### config.mk
export PLATFORM = ihp-sg13g2
export DESIGN_NAME = dmi_byte_initiator
export DESIGN_NICKNAME = d
export VERILOG_FILES = /design/src/rtl/dmi_byte_initiator.sv
export SDC_FILE = /design/constraint.sdc
export NUM_CORES = 1
export LEC_CHECK = 0
export BUFFER_PORTS_ARGS = -buffer_cell sg13g2_buf_2
export CORE_ASPECT_RATIO = 1.25
export CORE_MARGIN = 17
export CORE_UTILIZATION = 60
export CTS_BUF_LIST = sg13g2_buf_8
export CTS_CLUSTER_DIAMETER = 80
export DETAILED_ROUTE_END_ITERATION = 10
export PLACE_DENSITY = 0.85
export SYNTH_ARGS = -nofsm -noshare
export SYNTH_HDL_FRONTEND = slang
export SYNTH_SLANG_ARGS = --single-unit
### constraint.sdc
create_clock -name clk -period 2 [get_ports clk]
set_input_delay 0.1 -clock clk [delete_from_list [all_inputs] [get_ports clk]]
set_output_delay 0.1 -clock clk [all_outputs]
set_load 0.02 [all_outputs]
### src/rtl/dmi_byte_initiator.sv
// Byte-stream debug transport front-end: collects 6-byte request frames, issues one DMI
// transaction per frame and returns a 5-byte response frame.
// Optional feature macro: DMI_FINISH_TIMEOUT_EN (bounds the wait for dmi_finish and
// answers status 0x02 with data 0xFFFFFFFF when it expires).
module dmi_byte_initiator #(
  parameter int unsigned RX_TIMEOUT_CYCLES     = 65535,
  parameter int unsigned FINISH_TIMEOUT_CYCLES = 255
) (
  input  logic        clk,
  input  logic        rst_n,
  input  logic [7:0]  rx_data,
  input  logic        rx_valid,
  output logic        rx_ready,
  output logic [7:0]  tx_data,
  output logic        tx_valid,
  input  logic        tx_ready,
  output logic        dmi_start,
  input  logic        dmi_finish,
  output logic [1:0]  dmi_op,
  output logic [6:0]  dmi_address,
  output logic [31:0] dmi_data_o,
  input  logic [31:0] dmi_data_i
);

  localparam int unsigned RxCntW = $clog2(RX_TIMEOUT_CYCLES + 1);

  typedef enum logic [2:0] {
    StRxCmd,
    StRxAddr,
    StRxData,
    StDecode,
    StIssue,
    StWait,
    StTxStatus,
    StTxData
  } state_t;

  state_t             r_state;
  logic [7:0]         r_cmd;
  logic [6:0]         r_addr;
  logic [31:0]        r_wdata;
  logic [31:0]        r_resp;
  logic [1:0]         r_byte_cnt;
  logic [RxCntW-1:0]  r_rx_cnt;
  logic               r_dmi_start;
  logic [1:0]         r_dmi_op;
  logic [6:0]         r_dmi_address;
  logic [31:0]        r_dmi_data_o;
  logic               r_tx_valid;
  logic [7:0]         r_tx_data;

  logic w_rx_ready;
  logic w_rx_fire;
  logic w_tx_fire;
  logic w_rx_expire;
  logic w_cmd_valid;

`ifdef DMI_FINISH_TIMEOUT_EN
  localparam int unsigned FinCntW = $clog2(FINISH_TIMEOUT_CYCLES + 1);
  logic [FinCntW-1:0] r_fin_cnt;
  logic               w_fin_expire;
  assign w_fin_expire = (r_fin_cnt == FinCntW'(FINISH_TIMEOUT_CYCLES - 1));
`else
  logic w_unused_fin;
  assign w_unused_fin = ^FINISH_TIMEOUT_CYCLES;
`endif

  // Handshake and decode helpers derived from the registered state.
  always_comb begin
    w_rx_ready  = (r_state == StRxCmd) || (r_state == StRxAddr) || (r_state == StRxData);
    w_rx_fire   = w_rx_ready && rx_valid;
    w_tx_fire   = r_tx_valid && tx_ready;
    // Idle cycle that would bring the inter-byte counter up to the limit.
    w_rx_expire = (r_rx_cnt == RxCntW'(RX_TIMEOUT_CYCLES - 1));
    w_cmd_valid = (r_cmd[7:2] == 6'd0) && ((r_cmd[1:0] == 2'd1) || (r_cmd[1:0] == 2'd2));
  end

  // Frame receive, DMI issue and response transmit sequencing with registered outputs.
  always_ff @(posedge clk or negedge rst_n) begin
    if (!rst_n) begin
      r_state       <= StRxCmd;
      r_cmd         <= 8'd0;
      r_addr        <= 7'd0;
      r_wdata       <= 32'd0;
      r_resp        <= 32'd0;
      r_byte_cnt    <= 2'd0;
      r_rx_cnt      <= '0;
      r_dmi_start   <= 1'b0;
      r_dmi_op      <= 2'd0;
      r_dmi_address <= 7'd0;
      r_dmi_data_o  <= 32'd0;
      r_tx_valid    <= 1'b0;
      r_tx_data     <= 8'd0;
`ifdef DMI_FINISH_TIMEOUT_EN
      r_fin_cnt     <= '0;
`endif
    end else begin
      r_dmi_start <= 1'b0;
      unique case (r_state)
        StRxCmd: begin
          r_rx_cnt <= '0;
          if (w_rx_fire) begin
            r_cmd   <= rx_data;
            r_state <= StRxAddr;
          end
        end
        StRxAddr: begin
          if (w_rx_fire) begin
            r_addr     <= rx_data[6:0];
            r_byte_cnt <= 2'd0;
            r_rx_cnt   <= '0;
            r_state    <= StRxData;
          end else if (w_rx_expire) begin
            r_rx_cnt <= '0;
            r_state  <= StRxCmd;
          end else begin
            r_rx_cnt <= r_rx_cnt + RxCntW'(1);
          end
        end
        StRxData: begin
          if (w_rx_fire) begin
            // Shift in from the top so the first data byte ends up least significant.
            r_wdata    <= {rx_data, r_wdata[31:8]};
            r_byte_cnt <= r_byte_cnt + 2'd1;
            r_rx_cnt   <= '0;
            if (r_byte_cnt == 2'd3) begin
              r_state <= StDecode;
            end
          end else if (w_rx_expire) begin
            r_rx_cnt <= '0;
            r_state  <= StRxCmd;
          end else begin
            r_rx_cnt <= r_rx_cnt + RxCntW'(1);
          end
        end
        StDecode: begin
          r_dmi_op      <= r_cmd[1:0];
          r_dmi_address <= r_addr;
          r_dmi_data_o  <= r_wdata;
          if (w_cmd_valid) begin
            r_dmi_start <= 1'b1;
            r_state     <= StIssue;
          end else begin
            // Nop answers OK, anything else malformed answers bad command; no DMI access.
            r_resp     <= 32'd0;
            r_tx_data  <= (r_cmd == 8'd0) ? 8'h00 : 8'h01;
            r_tx_valid <= 1'b1;
            r_state    <= StTxStatus;
          end
        end
        StIssue: begin
`ifdef DMI_FINISH_TIMEOUT_EN
          r_fin_cnt <= '0;
`endif
          r_state <= StWait;
        end
        StWait: begin
          if (dmi_finish) begin
            r_resp     <= dmi_data_i;
            r_tx_data  <= 8'h00;
            r_tx_valid <= 1'b1;
            r_state    <= StTxStatus;
`ifdef DMI_FINISH_TIMEOUT_EN
          end else if (w_fin_expire) begin
            r_resp     <= 32'hFFFF_FFFF;
            r_tx_data  <= 8'h02;
            r_tx_valid <= 1'b1;
            r_state    <= StTxStatus;
          end else begin
            r_fin_cnt <= r_fin_cnt + FinCntW'(1);
`endif
          end
        end
        StTxStatus: begin
          if (w_tx_fire) begin
            r_tx_data  <= r_resp[7:0];
            r_resp     <= {8'd0, r_resp[31:8]};
            r_byte_cnt <= 2'd0;
            r_state    <= StTxData;
          end
        end
        StTxData: begin
          if (w_tx_fire) begin
            if (r_byte_cnt == 2'd3) begin
              r_tx_valid <= 1'b0;
              r_state    <= StRxCmd;
            end else begin
              r_tx_data  <= r_resp[7:0];
              r_resp     <= {8'd0, r_resp[31:8]};
              r_byte_cnt <= r_byte_cnt + 2'd1;
            end
          end
        end
        default: r_state <= StRxCmd;
      endcase
    end
  end

  assign rx_ready    = w_rx_ready;
  assign tx_data     = r_tx_data;
  assign tx_valid    = r_tx_valid;
  assign dmi_start   = r_dmi_start;
  assign dmi_op      = r_dmi_op;
  assign dmi_address = r_dmi_address;
  assign dmi_data_o  = r_dmi_data_o;

endmodule

# Word level (Yosys, flattened, before mapping)
# Cells that the tools add are included.
# word_totals
output_inout_bits	52
word_cells	97
regBits	151
# classes
muxes	40
n_addsub	2
eq_ne	21
reduce_logical	21
# ops
cell	n
32-bit 2-to-1 mux	5
32-bit case mux with 4 select lines	1
8-bit 2-to-1 mux	5
16-bit 2-to-1 mux	2
16-bit case mux with 2 select lines	1
8-bit case mux with 4 select lines	1
3-bit 2-to-1 mux	9
3-bit case mux with 8 select lines	1
2-bit inequality test, second input constant	9
6-bit AND reduction	3
16-bit by 1-bit adder with 16-bit output, second input constant	1
16-bit == test, second input constant	1
3-bit == test, second input constant	4
2-bit 2-to-1 mux	6
8-bit zero test	1
2-bit case mux with 4 select lines	1
4-bit nonzero test	2
1-bit 2-to-1 mux	7
3-bit by 2-bit == test with 1-bit output, second input constant	2
6-bit zero test	1
2-bit AND reduction	3
5-bit AND reduction	1
2-bit == test, second input constant	2
3-bit by 1-bit == test with 1-bit output, second input constant	1
10 further kinds	14

# Depth between registers and ports, before layout
# Gate-level depths: netlist of run 1.
# logic_depth
word_depth	6
depth_mapped	9
ltp_nobuf	5

# Worst setup path before layout of run 1
# No wires, ideal clock.
# synth_timing
path_kind	register to register
start	register r_tx_valid (netlist: tx_valid)
end	register r_tx_data[0] (netlist: tx_data[0])
setup_ns	0.122
setup_slack_ns	0.779
t_arrival_ns	1.099
required_ns	1.878
path_stages_with_launch	8
path_cell_list	dfrbpq_1 -> nand2_1 -> nor3_1 -> o21ai_1 -> a221oi_1 -> buf_2 -> buf_8 -> mux2_1
# synth_via
elab_chain_len	3
elab_cells_between_ends	4
# synth_lines
item	line	rtl
start, declared	49	logic r_tx_valid;
start signal, assigned	92	r_tx_valid <= 1'b0;
start signal, assigned	147	r_tx_valid <= 1'b1;
start signal, assigned	161	r_tx_valid <= 1'b1;
1-bit logical AND *	72	w_tx_fire = r_tx_valid && tx_ready;
2-bit inequality test (no line)	-	
6-bit AND reduction (no line) *	-	
end signal, assigned	146	r_tx_data <= (r_cmd == 8'd0) ? 8'h00 : 8'h01;
end signal, assigned	176	r_tx_data <= r_resp[7:0];
end signal, assigned	188	r_tx_data <= r_resp[7:0];
end, declared	50	logic [7:0] r_tx_data;
# Mark *: on every way between the ends. The rest lies on a longest branch, timed or not.
# A chain may end at the register's enable or synchronous reset.

# Worst setup path after layout of run 1
# layout_timing
start	register r_state[1]
end	output rx_ready
# layout_via
elab_chain_len	3
elab_cells_between_ends	5
# layout_lines
item	line	rtl
start, declared	38	state_t r_state;
start signal, assigned	81	r_state <= StRxCmd;
start signal, assigned	104	r_state <= StRxAddr;
start signal, assigned	112	r_state <= StRxData;
3-bit by 1-bit == test with 1-bit output or 3-bit zero test (tied branches)	70	w_rx_ready = (r_state == StRxCmd) || (r_state == StRxAddr) || (r_state == StRxData);
1-bit logical OR	70	
1-bit logical OR *	70	
end, declared	13	output logic rx_ready,
# Marked as above.

==> flow_summary.rst, run 1 <==
.. list-table::
   :header-rows: 1

   * - Metric
     - Value
   * - Synthesized area per cell
     - 22.6 um2
   * - Endpoints failing hold
     - 0
   * - Number of port buffers
     - 96
   * - Failing checks
     - fanout limit
   * - Transition at the pin with the smallest max-transition slack
     - 0.477 ns
   * - Ratio of total power to cell area
     - 759 mW/mm2
   * - Core Footprint
     - 0.0203 mm2
   * - Sum of Metal4 wire segment lengths after detailed routing
     - 419 um
   * - Die X
     - 163 um
   * - Clock insertion delay at the later pin of the skew report
     - 0.30 ns
   * - Result of the run
     - finished with violations
   * - Pins over their fanout limit
     - 1
   * - Detail Placement HPWL
     - 15400 um
   * - Detail-routed net length per standard cell
     - 28.8 um
   * - Sum Neg Setup Slack
     - 0 ns
   * - Worst relative slew slack
     - 81.0%
   * - Count of mapped cells out of synthesis
     - 549
   * - Number of antenna-violating nets in the routed design
     - 0
   * - Prevailing post-synth register cell
     - sg13g2_dfrbpq_1
   * - Kind of path behind the tightest hold check
     - in -> reg
   * - Worst Slack Setup Final
     - 0.342 ns
   * - Starting Density
     - 61.0%
   * - Number of max-cap violations
     - 0
   * - First-pass GRT wire length
     - 32900 um
   * - Buffers inserted during post-CTS setup optimization
     - 0
   * - Kind of start point of the critical path
     - register
   * - Number of warning messages in the yosys log
     - 1
   * - Proportion of layout cells with a drive suffix above 1
     - 21.9%
   * - Number of synthesized register bits
     - 151
   * - Count of pins on the block boundary
     - 97
   * - Worst vdd ir
     - 0.0103 V
   * - Total congestion overflow
     - 0
   * - Data arrival at the endpoint of the critical path
     - 1.56 ns
   * - Max frequency
     - 0.603 GHz
   * - Final count of pins violating max slew
     - 0
   * - Number of H-tree levels
     - 5
   * - Number of design-rule violations left by the first detailed-router iteration
     - 329
   * - Pleak
     - 484 nW
   * - Syn nets
     - 594
   * - CP Class
     - reg -> out
   * - Wire length on Metal2
     - 12000 um
   * - Req. time, crit path
     - 1.90 ns
   * - Total via count after detailed routing
     - 4666
   * - Minimum setup slack after placement
     - 0.398 ns
   * - Area enclosed by the die boundary
     - 0.0317 mm2
   * - Tot GR Track Use
     - 8.98%
   * - Final routed wirelength across all metal layers
     - 20900 um
   * - Clk_skew
     - 0.0109 ns
   * - Number of placed instances, taps included
     - 668
   * - CTS tree
     - done
   * - TritonCTS Buffers
     - 49
   * - Sequential fraction of the synthesis area
     - 59.6%
   * - Number of global-route vias before repair
     - 4849
   * - Number of DRC violations after detailed routing
     - 0
   * - Number of antenna violations at the first check in global routing
     - 0
   * - Count of endpoints failing setup in the final report
     - 0
   * - Nature of the critical path endpoint
     - primary output
   * - Die Span Y
     - 195 um
   * - Highest net fanout along the worst path
     - 8
   * - Final critical-path required period
     - 1.66 ns
   * - RSZ-0062 raised after global routing
     - false
   * - Count of inserted antenna diode cells
     - 0
   * - Initial DRT Pass Iterations
     - 4
   * - Vias per inst
     - 6.42
   * - Number of tapcells
     - 0
   * - Period utilisation layout
     - 82.9%
   * - Number of sinks driven by the clock tree
     - 151
   * - Netlist Area Pre-Place
     - 0.0124 mm2
   * - Post-layout nets
     - 765
   * - Final Instance Count excl. Fillers
     - 727
   * - Highest metal layer used by the detailed router
     - Metal4
   * - Placer's final routability congestion estimate
     - 0.550
   * - Total length of routed Metal3 wires
     - 8540 um
   * - Largest net degree at the start of global routing
     - 17
   * - Maximum buffer depth of the clock tree
     - 3
   * - Number of rows in the core area
     - 42
   * - Clock root cell
     - sg13g2_buf_8
   * - Number of different library cells in the post-synthesis netlist
     - 34
   * - Clock-pin slew on the worst setup and hold paths
     - 0.02 ns
   * - Syn-to-layout area delta
     - 16.5%
metal layers:
metal / vias up / GRT usage [%]
Metal3: 67 / 13.0
Metal4: 0 / 0
Metal1: 2409 / -
Metal5: - / 0
Metal2: 2190 / 24.1
what timing repair did:
| action | 4_1_cts | 5_1_grt |
|---|---|---|
| resized for setup | 0 | 0 |
| hold endpoints to repair | 0 | 2 |
| hold buffers | 0 | 1 |
cell usage after synthesis (9+ instances only):
cell / number / area [um2]
sg13g2_dfrbpq_1: 151 / 7400
sg13g2_mux2_1: 130 / 2360
sg13g2_inv_1: 37 / 201
sg13g2_a22oi_1: 28 / 304
sg13g2_and2_1: 22 / 200
sg13g2_nand2_1: 22 / 160
sg13g2_a21o_1: 19 / 241
sg13g2_buf_1: 19 / 138
sg13g2_o21ai_1: 14 / 127
sg13g2_nor2_1: 12 / 87.1
sg13g2_nor4_1: 12 / 131
sg13g2_a21oi_1: 11 / 99.8
sg13g2_buf_8: 11 / 259
sg13g2_nand3_1: 11 / 99.8
sg13g2_buf_2: 9 / 81.6
per-stage QoR:
stage                     util, %  hold WS (ns)  instance area [um2]  power (W)
after global routing         71.1       0.00354                14500     0.0114
after floorplan                 -         0.197                12400    0.00773
after global placement       65.1         0.307                13200    0.00810
after detailed placement     65.1         0.309                13200    0.00825
final                        71.1        0.0252                14500     0.0110
after CTS                    71.0       0.00369                14400     0.0110
path summary, 6_finish.rpt:
kind                                     start             end  slack (ns)  depth (start not counted)
worst max-delay path                r_state[1]        rx_ready        0.34                          7
min in group asynchronous                rst_n     r_rx_cnt[3]        0.05                          1
worst max register to register      r_state[0]      tx_data[2]        0.36                          7
worst min-delay path                rx_data[0]     r_wdata[24]        0.03                          2
worst min register to register  dmi_data_o[14]  dmi_data_o[14]        0.31                          1
max in group asynchronous                rst_n  dmi_address[5]        1.33                          4
cell usage in the layout, fill, tap and decap left out:
| cell type | instances |
|---|---|
| sg13g2_xor2_1 | 1 |
| sg13g2_a21o_2 | 1 |
| sg13g2_nor3_1 | 4 |
| sg13g2_buf_8 | 50 |
| sg13g2_nor2_1 | 12 |
| sg13g2_or4_1 | 2 |
| sg13g2_a21o_1 | 19 |
| sg13g2_inv_2 | 1 |
| sg13g2_a22oi_1 | 28 |
| sg13g2_buf_2 | 98 |
| sg13g2_nor4_2 | 1 |
| sg13g2_nand4_1 | 7 |
| sg13g2_mux2_1 | 130 |
| sg13g2_and2_1 | 22 |
| sg13g2_and4_1 | 2 |
| sg13g2_nor3_2 | 2 |
| sg13g2_a21oi_1 | 11 |
| sg13g2_nand3_1 | 11 |
| sg13g2_buf_1 | 59 |
| sg13g2_buf_4 | 3 |
| sg13g2_and3_1 | 1 |
| sg13g2_nand2_1 | 22 |
| sg13g2_nand3b_1 | 1 |
| sg13g2_a221oi_1 | 4 |
| sg13g2_o21ai_1 | 14 |
| sg13g2_dfrbpq_1 | 151 |
| sg13g2_dlygate4sd3_1 | 1 |
| sg13g2_nor4_1 | 12 |
| sg13g2_or2_1 | 2 |
| sg13g2_a21oi_2 | 1 |
| sg13g2_nor2_2 | 2 |
| sg13g2_inv_1 | 46 |
| sg13g2_nor2b_1 | 4 |
| sg13g2_nand2b_1 | 2 |
state kept, by name, summed over array words and instances (netlist names), 3 cells and up:
| name | count |
|---|---|
| dmi_address | 7 |
| dmi_data_o | 32 |
| r_addr | 7 |
| r_cmd | 8 |
| r_resp | 32 |
| r_rx_cnt | 16 |
| r_state | 3 |
| r_wdata | 32 |
| tx_data | 8 |
cell type report:
cell class	count	area, um2
clock inverters	9	49.0
multi-input cells	318	4250
fillers	827	5880
inverters	38	209
clock buffers	49	1160
repair buffers	162	1400
flip-flops and latches	151	7400
logic make-up (layout without fill, tap and decap cells):
kind of cell / count (synthesis) / after routing / synth area share (%)
flops: 151 / 151 / 59.6
mux: 130 / 130 / 19.0
simple gates: 109 / 109 / 8.23
buf+inv: 80 / 258 / 6.14
compound gates: 78 / 78 / 6.92
xor+xnor: 1 / 1 / 0.117
report_power, final:
part | internal (W) | switching [W] | total, W
Sequential | 0.00525 | 0.000384 | 0.00564
Combinational | 0.00137 | 0.00124 | 0.00260
Clock | 0.00180 | 0.000932 | 0.00274
worst max-delay path, cell delays in order (launching register included):
cell and delay (ns):
sg13g2_dfrbpq_1 0.18, sg13g2_buf_1 0.15, sg13g2_buf_1 0.19, sg13g2_a21o_1 0.22
sg13g2_buf_1 0.18, sg13g2_inv_2 0.07, sg13g2_buf_1 0.14, sg13g2_buf_2 0.13
(Power assumes the default switching activity.)
==> run 2: changes to the inputs <==
CORE_UTILIZATION = 58   (was 60)
PLACE_DENSITY = 0.83   (was 0.85)
clock period = 1.67 ns   (was 2 ns; I/O delays follow)
==> run 2 against run 1 <==
Against the previous run: the run still ends with fanout limit unresolved; first-iteration DRC count is 19% lower; die area is 2.8% higher; cell count is 2.1% higher; design area is 1.5% higher; register-to-register slack worse by 0.17 ns; routed wire length is 1.2% higher; clock power is 19% higher; critical path depth stayed put; count of clock-buffer cells in the layout stayed put; utilization is 0.24 points lower; worst setup slack worse by 0.16 ns; largest cell class unchanged.
==> flow_summary.rst, run 2 (synthesis results as in run 1) <==
.. list-table::
   :header-rows: 1

   * - Metric
     - Value
   * - Result of the run
     - finished with violations
   * - Failing checks
     - fanout limit
   * - Final count of pins violating max slew
     - 0
   * - Pint
     - 0.0101 W
   * - Req. time, crit path
     - 1.85 ns
   * - Area enclosed by the die boundary
     - 0.0326 mm2
   * - Total congestion overflow
     - 0
   * - Initial DRT Pass Iterations
     - 5
   * - Combinational group share of total power
     - 23.8%
   * - Number of antenna violations at the first check in global routing
     - 0
   * - Fillers
     - 850
   * - Critical path's most frequent cell
     - sg13g2_buf_1
   * - Critical path's largest stage delay
     - 0.23 ns
   * - Final Instance Count excl. Fillers
     - 742
   * - Number of port buffers
     - 96
   * - Die X
     - 165 um
   * - Transition at the pin with the smallest max-transition slack
     - 0.293 ns
   * - CTS tree
     - done
   * - Number of placed instances, taps included
     - 677
   * - Final critical-path required period
     - 1.48 ns
   * - Slowest stage cell on the critical path
     - sg13g2_dfrbpq_1
   * - Buf/Inv on CP
     - 3
   * - Highest net fanout along the worst path
     - 8
   * - CP Class
     - reg -> reg
   * - Number of antenna-violating nets in the routed design
     - 0
   * - Number of rows in the core area
     - 42
   * - Number of DRC violations after detailed routing
     - 0
   * - Highest metal layer used by the detailed router
     - Metal4
   * - Ratio of total power to cell area
     - 896 mW/mm2
   * - Tot GR Track Use
     - 8.98%
   * - RSZ-0062 raised after global routing
     - false
   * - Period utilisation layout
     - 88.9%
   * - Crit-path cells
     - buf_1 -> nand2_1 -> nand2b_1 -> a221oi_1 -> buf_2 -> buf_1 -> mux2_1
   * - Hold path cells
     - 2
   * - Switching Power
     - 0.00302 W
   * - Sum of Metal4 wire segment lengths after detailed routing
     - 568 um
   * - Number of tapcells
     - 0
   * - Most common library cell in the layout ignoring fill and taps
     - sg13g2_dfrbpq_1
   * - TritonCTS Buffers
     - 49
   * - Total length of routed Metal3 wires
     - 8610 um
   * - Critical register-to-register path endpoint
     - r_resp[17]
   * - Worst relative slew slack
     - 88.3%
   * - Endpoints failing hold
     - 0
   * - Placer's final routability congestion estimate
     - 0.567
   * - Kind of start point of the critical path
     - register
   * - Post-layout nets
     - 780
   * - Hold Crit Start
     - rx_data[6]
   * - Crit Reg-Reg Startpoint
     - r_state[1]
   * - Max frequency
     - 0.674 GHz
   * - Number of global-route vias before repair
     - 4997
   * - Number of H-tree levels
     - 5
   * - Data arrival at the endpoint of the critical path
     - 1.66 ns
   * - Detail Placement HPWL
     - 15900 um
   * - FF-to-FF setup slack
     - 0.19 ns
   * - Reg2reg path depth
     - 7
   * - Worst vdd ir
     - 0.00759 V
   * - Final routed wirelength across all metal layers
     - 21200 um
   * - Pleak
     - 498 nW
   * - Nature of the critical path endpoint
     - register
   * - Count of endpoints failing setup in the final report
     - 0
   * - Buffers inserted during post-CTS setup optimization
     - 0
   * - Clock-pin slew on the worst setup and hold paths
     - 0.02 ns
   * - Critical path startpoint
     - r_state[1]
   * - Area used by sequential logic in the layout
     - 0.00740 mm2
   * - Count of pins on the block boundary
     - 97
   * - Syn-to-layout area delta
     - 18.3%
   * - Sum Neg Setup Slack
     - 0 ns
   * - Clock root cell
     - sg13g2_buf_8
   * - Maximum buffer depth of the clock tree
     - 3
   * - Detail-routed net length per standard cell
     - 28.6 um
   * - Switching part of the total
     - 23.0%
   * - Largest net degree at the start of global routing
     - 17
   * - Clk_skew
     - 0.00652 ns
   * - Pins over their fanout limit
     - 1
   * - Cells resized by post-CTS repair
     - 0
   * - Number of design-rule violations left by the first detailed-router iteration
     - 268
   * - Starting Density
     - 59.9%
   * - First-pass GRT wire length
     - 33700 um
   * - Share of power burned in the clock network
     - 24.8%
   * - Number of sinks driven by the clock tree
     - 151
   * - Sequential share of power
     - 51.4%
   * - Die Span Y
     - 198 um
   * - Most frequent cells in the layout
     - sg13g2_dfrbpq_1, sg13g2_mux2_1, sg13g2_buf_2
   * - Count of inserted antenna diode cells
     - 0
   * - Clock insertion delay at the later pin of the skew report
     - 0.30 ns
   * - Number of max-cap violations
     - 0
   * - Hold worst-path end
     - r_addr[6]
   * - Kind of path behind the tightest hold check
     - in -> reg
   * - Proportion of layout cells with a drive suffix above 1
     - 22.0%
   * - Core Footprint
     - 0.0207 mm2
   * - Vias per inst
     - 6.37
   * - Wire length on Metal2
     - 12000 um
   * - Multi-input combinational cell area
     - 0.00425 mm2
   * - Total via count after detailed routing
     - 4723
   * - Dominant delay contributor by cell family on the critical path
     - buffers and inverters
run 2: cell count changes in the layout (fill, tap and decap cells not counted), sizes merged:
| cell | delta |
|---|---|
| buf | +9 |
| dlygate4sd3 | +6 |
run 2: per-stage QoR:
step / hold slack (ns) / instance area, um2 / setup slack [ns] / total power [W] / util (%)
3_5_place_dp: 0.307 / 13400 / 0.226 / 0.00991 / 64.5
5_1_grt: 0.000643 / 14700 / 0.0643 / 0.0137 / 70.9
3_3_place_gp: 0.305 / 13400 / 0.279 / 0.00977 / 64.5
4_1_cts: 0.000203 / 14600 / 0.220 / 0.0132 / 70.5
6_report: 0.0244 / 14700 / 0.186 / 0.0132 / 70.9
2_1_floorplan: 0.181 / 12400 / 0.449 / 0.00926 / -
run 2: worst max-delay path by stage:
stage            endpoint  slack (ns)  cells past startpoint
3_5_place_dp   r_resp[17]        0.23                      7
5_1_grt        r_resp[16]        0.06                      7
4_1_cts        r_resp[17]        0.22                      7
6_report       r_resp[17]        0.19                      7
2_1_floorplan  tx_data[0]        0.45                      7
3_3_place_gp   tx_data[7]        0.28                      7
run 2: worst register-to-register path, stage by stage (launching register included):
cell             delay [ns]
sg13g2_dfrbpq_1        0.23
sg13g2_buf_1           0.17
sg13g2_nand2_1         0.12
sg13g2_nand2b_1        0.11
sg13g2_a221oi_1        0.14
sg13g2_buf_2           0.16
sg13g2_buf_1           0.23
sg13g2_mux2_1          0.21
run 2: layout make-up:
cell class,count,area share [%]
repair buffers,177,11.0
clock inverters,9,0.334
inverters,38,1.42
flip-flops and latches,151,50.4
multi-input cells,318,29.0
clock buffers,49,7.87
run 2: repair_timing:
| action | in CTS | in global routing |
|---|---|---|
| setup endpoints to repair | 0 | 0 |
| hold buffers | 2 | 5 |
| endpoints found under the hold margin | 3 | 10 |
run 2: routing by layer:
layer	GRT usage [%]	up-vias
Metal1	-	2440
Metal2	24.1	2186
Metal3	12.8	97
Metal4	0.0955	0
Metal5	0	-
run 2: power groups by stage:
stage,combinational (W),clock [W],sequential (W)
6_report,0.00313,0.00326,0.00677
5_1_grt,0.00341,0.00345,0.00686
4_1_cts,0.00313,0.00329,0.00677
3_5_place_dp,0.00310,0,0.00681
3_3_place_gp,0.00300,0,0.00677
2_1_floorplan,0.00251,0,0.00675
==> run 3: changes to the inputs <==
CORE_MARGIN = 24   (was 17)
CTS_CLUSTER_DIAMETER = 150   (was 80)
PLACE_DENSITY = 0.88   (was 0.83)
==> run 3 against run 2 <==
Against the previous run: the flow still finishes with violations (fanout limit); first-iteration DRC count increased by 43%; fmax shrank 3.2%; clock power barely moved; cell count down 0.67%; critical path depth is the same; combinational power about the same; clock skew grew 0.00076 ns; flip-flop and latch count unchanged; sequential power hardly changed; worst hold slack improved by 0.0030 ns; via count is 2.7% higher; global-route usage down 0.63 points; critical path type unchanged.
==> flow_summary.rst, run 3 (synthesis results as in run 1) <==
.. list-table::
   :header-rows: 1

   * - Metric
     - Value
   * - Result of the run
     - finished with violations
   * - Failing checks
     - fanout limit
   * - Most frequent cells in the layout
     - sg13g2_dfrbpq_1, sg13g2_mux2_1, sg13g2_buf_2
   * - Final critical-path required period
     - 1.53 ns
   * - Final routed wirelength across all metal layers
     - 23200 um
   * - Number of global-route vias before repair
     - 4873
   * - Count of endpoints failing setup in the final report
     - 0
   * - Req. time, crit path
     - 1.85 ns
   * - Pins over their fanout limit
     - 1
   * - Period utilisation layout
     - 91.8%
   * - Placer's final routability congestion estimate
     - 0.538
   * - Number of design-rule violations left by the first detailed-router iteration
     - 383
   * - Sum of Metal4 wire segment lengths after detailed routing
     - 930 um
   * - Max frequency
     - 0.652 GHz
   * - Starting Density
     - 59.9%
   * - Worst relative slew slack
     - 87.1%
   * - Count of inserted antenna diode cells
     - 0
   * - Total length of routed Metal3 wires
     - 8740 um
   * - Final count of pins violating max slew
     - 0
   * - Clock-pin slew on the worst setup and hold paths
     - 0.02 ns
   * - Tot GR Track Use
     - 8.36%
   * - First-pass GRT wire length
     - 35800 um
   * - CP Class
     - reg -> reg
   * - Sum Neg Setup Slack
     - 0 ns
   * - Pleak
     - 509 nW
   * - Core Footprint
     - 0.0207 mm2
   * - Hold slack
     - 0.0274 ns
   * - RSZ-0062 raised after global routing
     - false
   * - Total via count after detailed routing
     - 4852
   * - TritonCTS Buffers
     - 49
   * - Most common library cell in the layout ignoring fill and taps
     - sg13g2_dfrbpq_1
   * - Die Span Y
     - 212 um
   * - Kind of start point of the critical path
     - register
   * - Clock insertion delay at the later pin of the skew report
     - 0.30 ns
   * - Detail Placement HPWL
     - 16700 um
   * - Area enclosed by the die boundary
     - 0.0378 mm2
   * - Post-layout nets
     - 775
   * - Number of H-tree levels
     - 5
   * - Data arrival at the endpoint of the critical path
     - 1.71 ns
   * - Wire length on Metal2
     - 13500 um
   * - Proportion of layout cells with a drive suffix above 1
     - 21.7%
   * - Number of tapcells
     - 0
   * - Transition at the pin with the smallest max-transition slack
     - 0.324 ns
   * - Maximum buffer depth of the clock tree
     - 3
   * - Clk_skew
     - 0.00728 ns
   * - CTS tree
     - done
   * - Number of port buffers
     - 96
   * - Highest net fanout along the worst path
     - 8
   * - Buffers inserted during post-CTS setup optimization
     - 0
   * - Kind of path behind the tightest hold check
     - in -> reg
   * - Syn-to-layout area delta
     - 17.4%
   * - Number of antenna-violating nets in the routed design
     - 0
   * - Number of antenna violations at the first check in global routing
     - 0
   * - Number of max-cap violations
     - 0
   * - Number of DRC violations after detailed routing
     - 0
   * - Endpoints failing hold
     - 0
   * - Initial DRT Pass Iterations
     - 4
   * - Total congestion overflow
     - 0
   * - Highest metal layer used by the detailed router
     - Metal4
   * - Largest net degree at the start of global routing
     - 17
   * - Fillers
     - 819
   * - Clock root cell
     - sg13g2_buf_8
   * - Die X
     - 179 um
   * - Detail-routed net length per standard cell
     - 31.5 um
   * - Nature of the critical path endpoint
     - register
   * - Number of sinks driven by the clock tree
     - 151
   * - Number of rows in the core area
     - 42
   * - Count of pins on the block boundary
     - 97
   * - Vias per inst
     - 6.58
   * - Worst vdd ir
     - 0.00726 V
   * - Ratio of total power to cell area
     - 905 mW/mm2
run 3: cell types whose count changed in the layout (fill, tap and decap cells not counted), sizes merged:
| cell | before | now |
|---|---|---|
| buf | 219 | 214 |
run 3: worst max-delay path, cell delays in order (launching register included):
cell and delay [ns]:
sg13g2_dfrbpq_1 0.22, sg13g2_buf_1 0.15, sg13g2_buf_2 0.14, sg13g2_o21ai_1 0.09
sg13g2_a221oi_1 0.23, sg13g2_buf_8 0.14, sg13g2_buf_1 0.21, sg13g2_mux2_1 0.22
run 3: layout make-up:
| type | count | area, um2 | share of cell area, % |
|---|---|---|---|
| Multi-Input combinational cell | 318 | 4250 | 29.2 |
| Inverter | 38 | 209 | 1.43 |
| Timing Repair Buffer | 172 | 1510 | 10.4 |
| Clock buffer | 49 | 1160 | 7.93 |
| Clock inverter | 9 | 49.0 | 0.336 |
| Sequential cell | 151 | 7400 | 50.7 |
run 3: final timing paths:
| check | startpoint | to | slack, ns | cells after the start |
|---|---|---|---|---|
| worst max-delay path | r_state[1] | r_resp[29] | 0.14 | 7 |
| worst min register to register | dmi_data_o[6] | dmi_data_o[6] | 0.31 | 1 |
| min in group asynchronous | rst_n | r_rx_cnt[10] | 0.04 | 1 |
| worst min-delay path | rx_data[1] | r_wdata[25] | 0.03 | 2 |
| worst max register to register | r_state[1] | r_resp[29] | 0.14 | 7 |
| max in group asynchronous | rst_n | dmi_data_o[2] | 1.01 | 4 |
run 3: per-stage QoR:
step / worst slack, ns / total power, W / cell area, um2 / util (%) / instances
floorplan: 0.449 / 0.00926 / 12400 / - / 549
global placement: 0.269 / 0.00969 / 13300 / 64.0 / 672
detailed placement: 0.144 / 0.00988 / 13300 / 64.0 / 672
CTS: 0.151 / 0.0132 / 14500 / 70.1 / 734
global route: 0.0200 / 0.0137 / 14600 / 70.3 / 737
finish: 0.137 / 0.0132 / 14600 / 70.3 / 737
run 3: what timing repair did:
item	CTS	global route
hold endpoints to repair	9	4
hold buffers	4	3
resized for setup	0	0
run 3: routing by layer:
metal   vias up  GRT usage (%)
Metal1     2436              -
Metal3      170           11.2
Metal4        0         0.0117
Metal5        -              0
Metal2     2246           23.5
run 3: where the power goes:
group | internal [W] | switching, W
Sequential | 0.00629 | 0.000490
Combinational | 0.00163 | 0.00150
Clock | 0.00216 | 0.00112
Total | 0.0101 | 0.00311
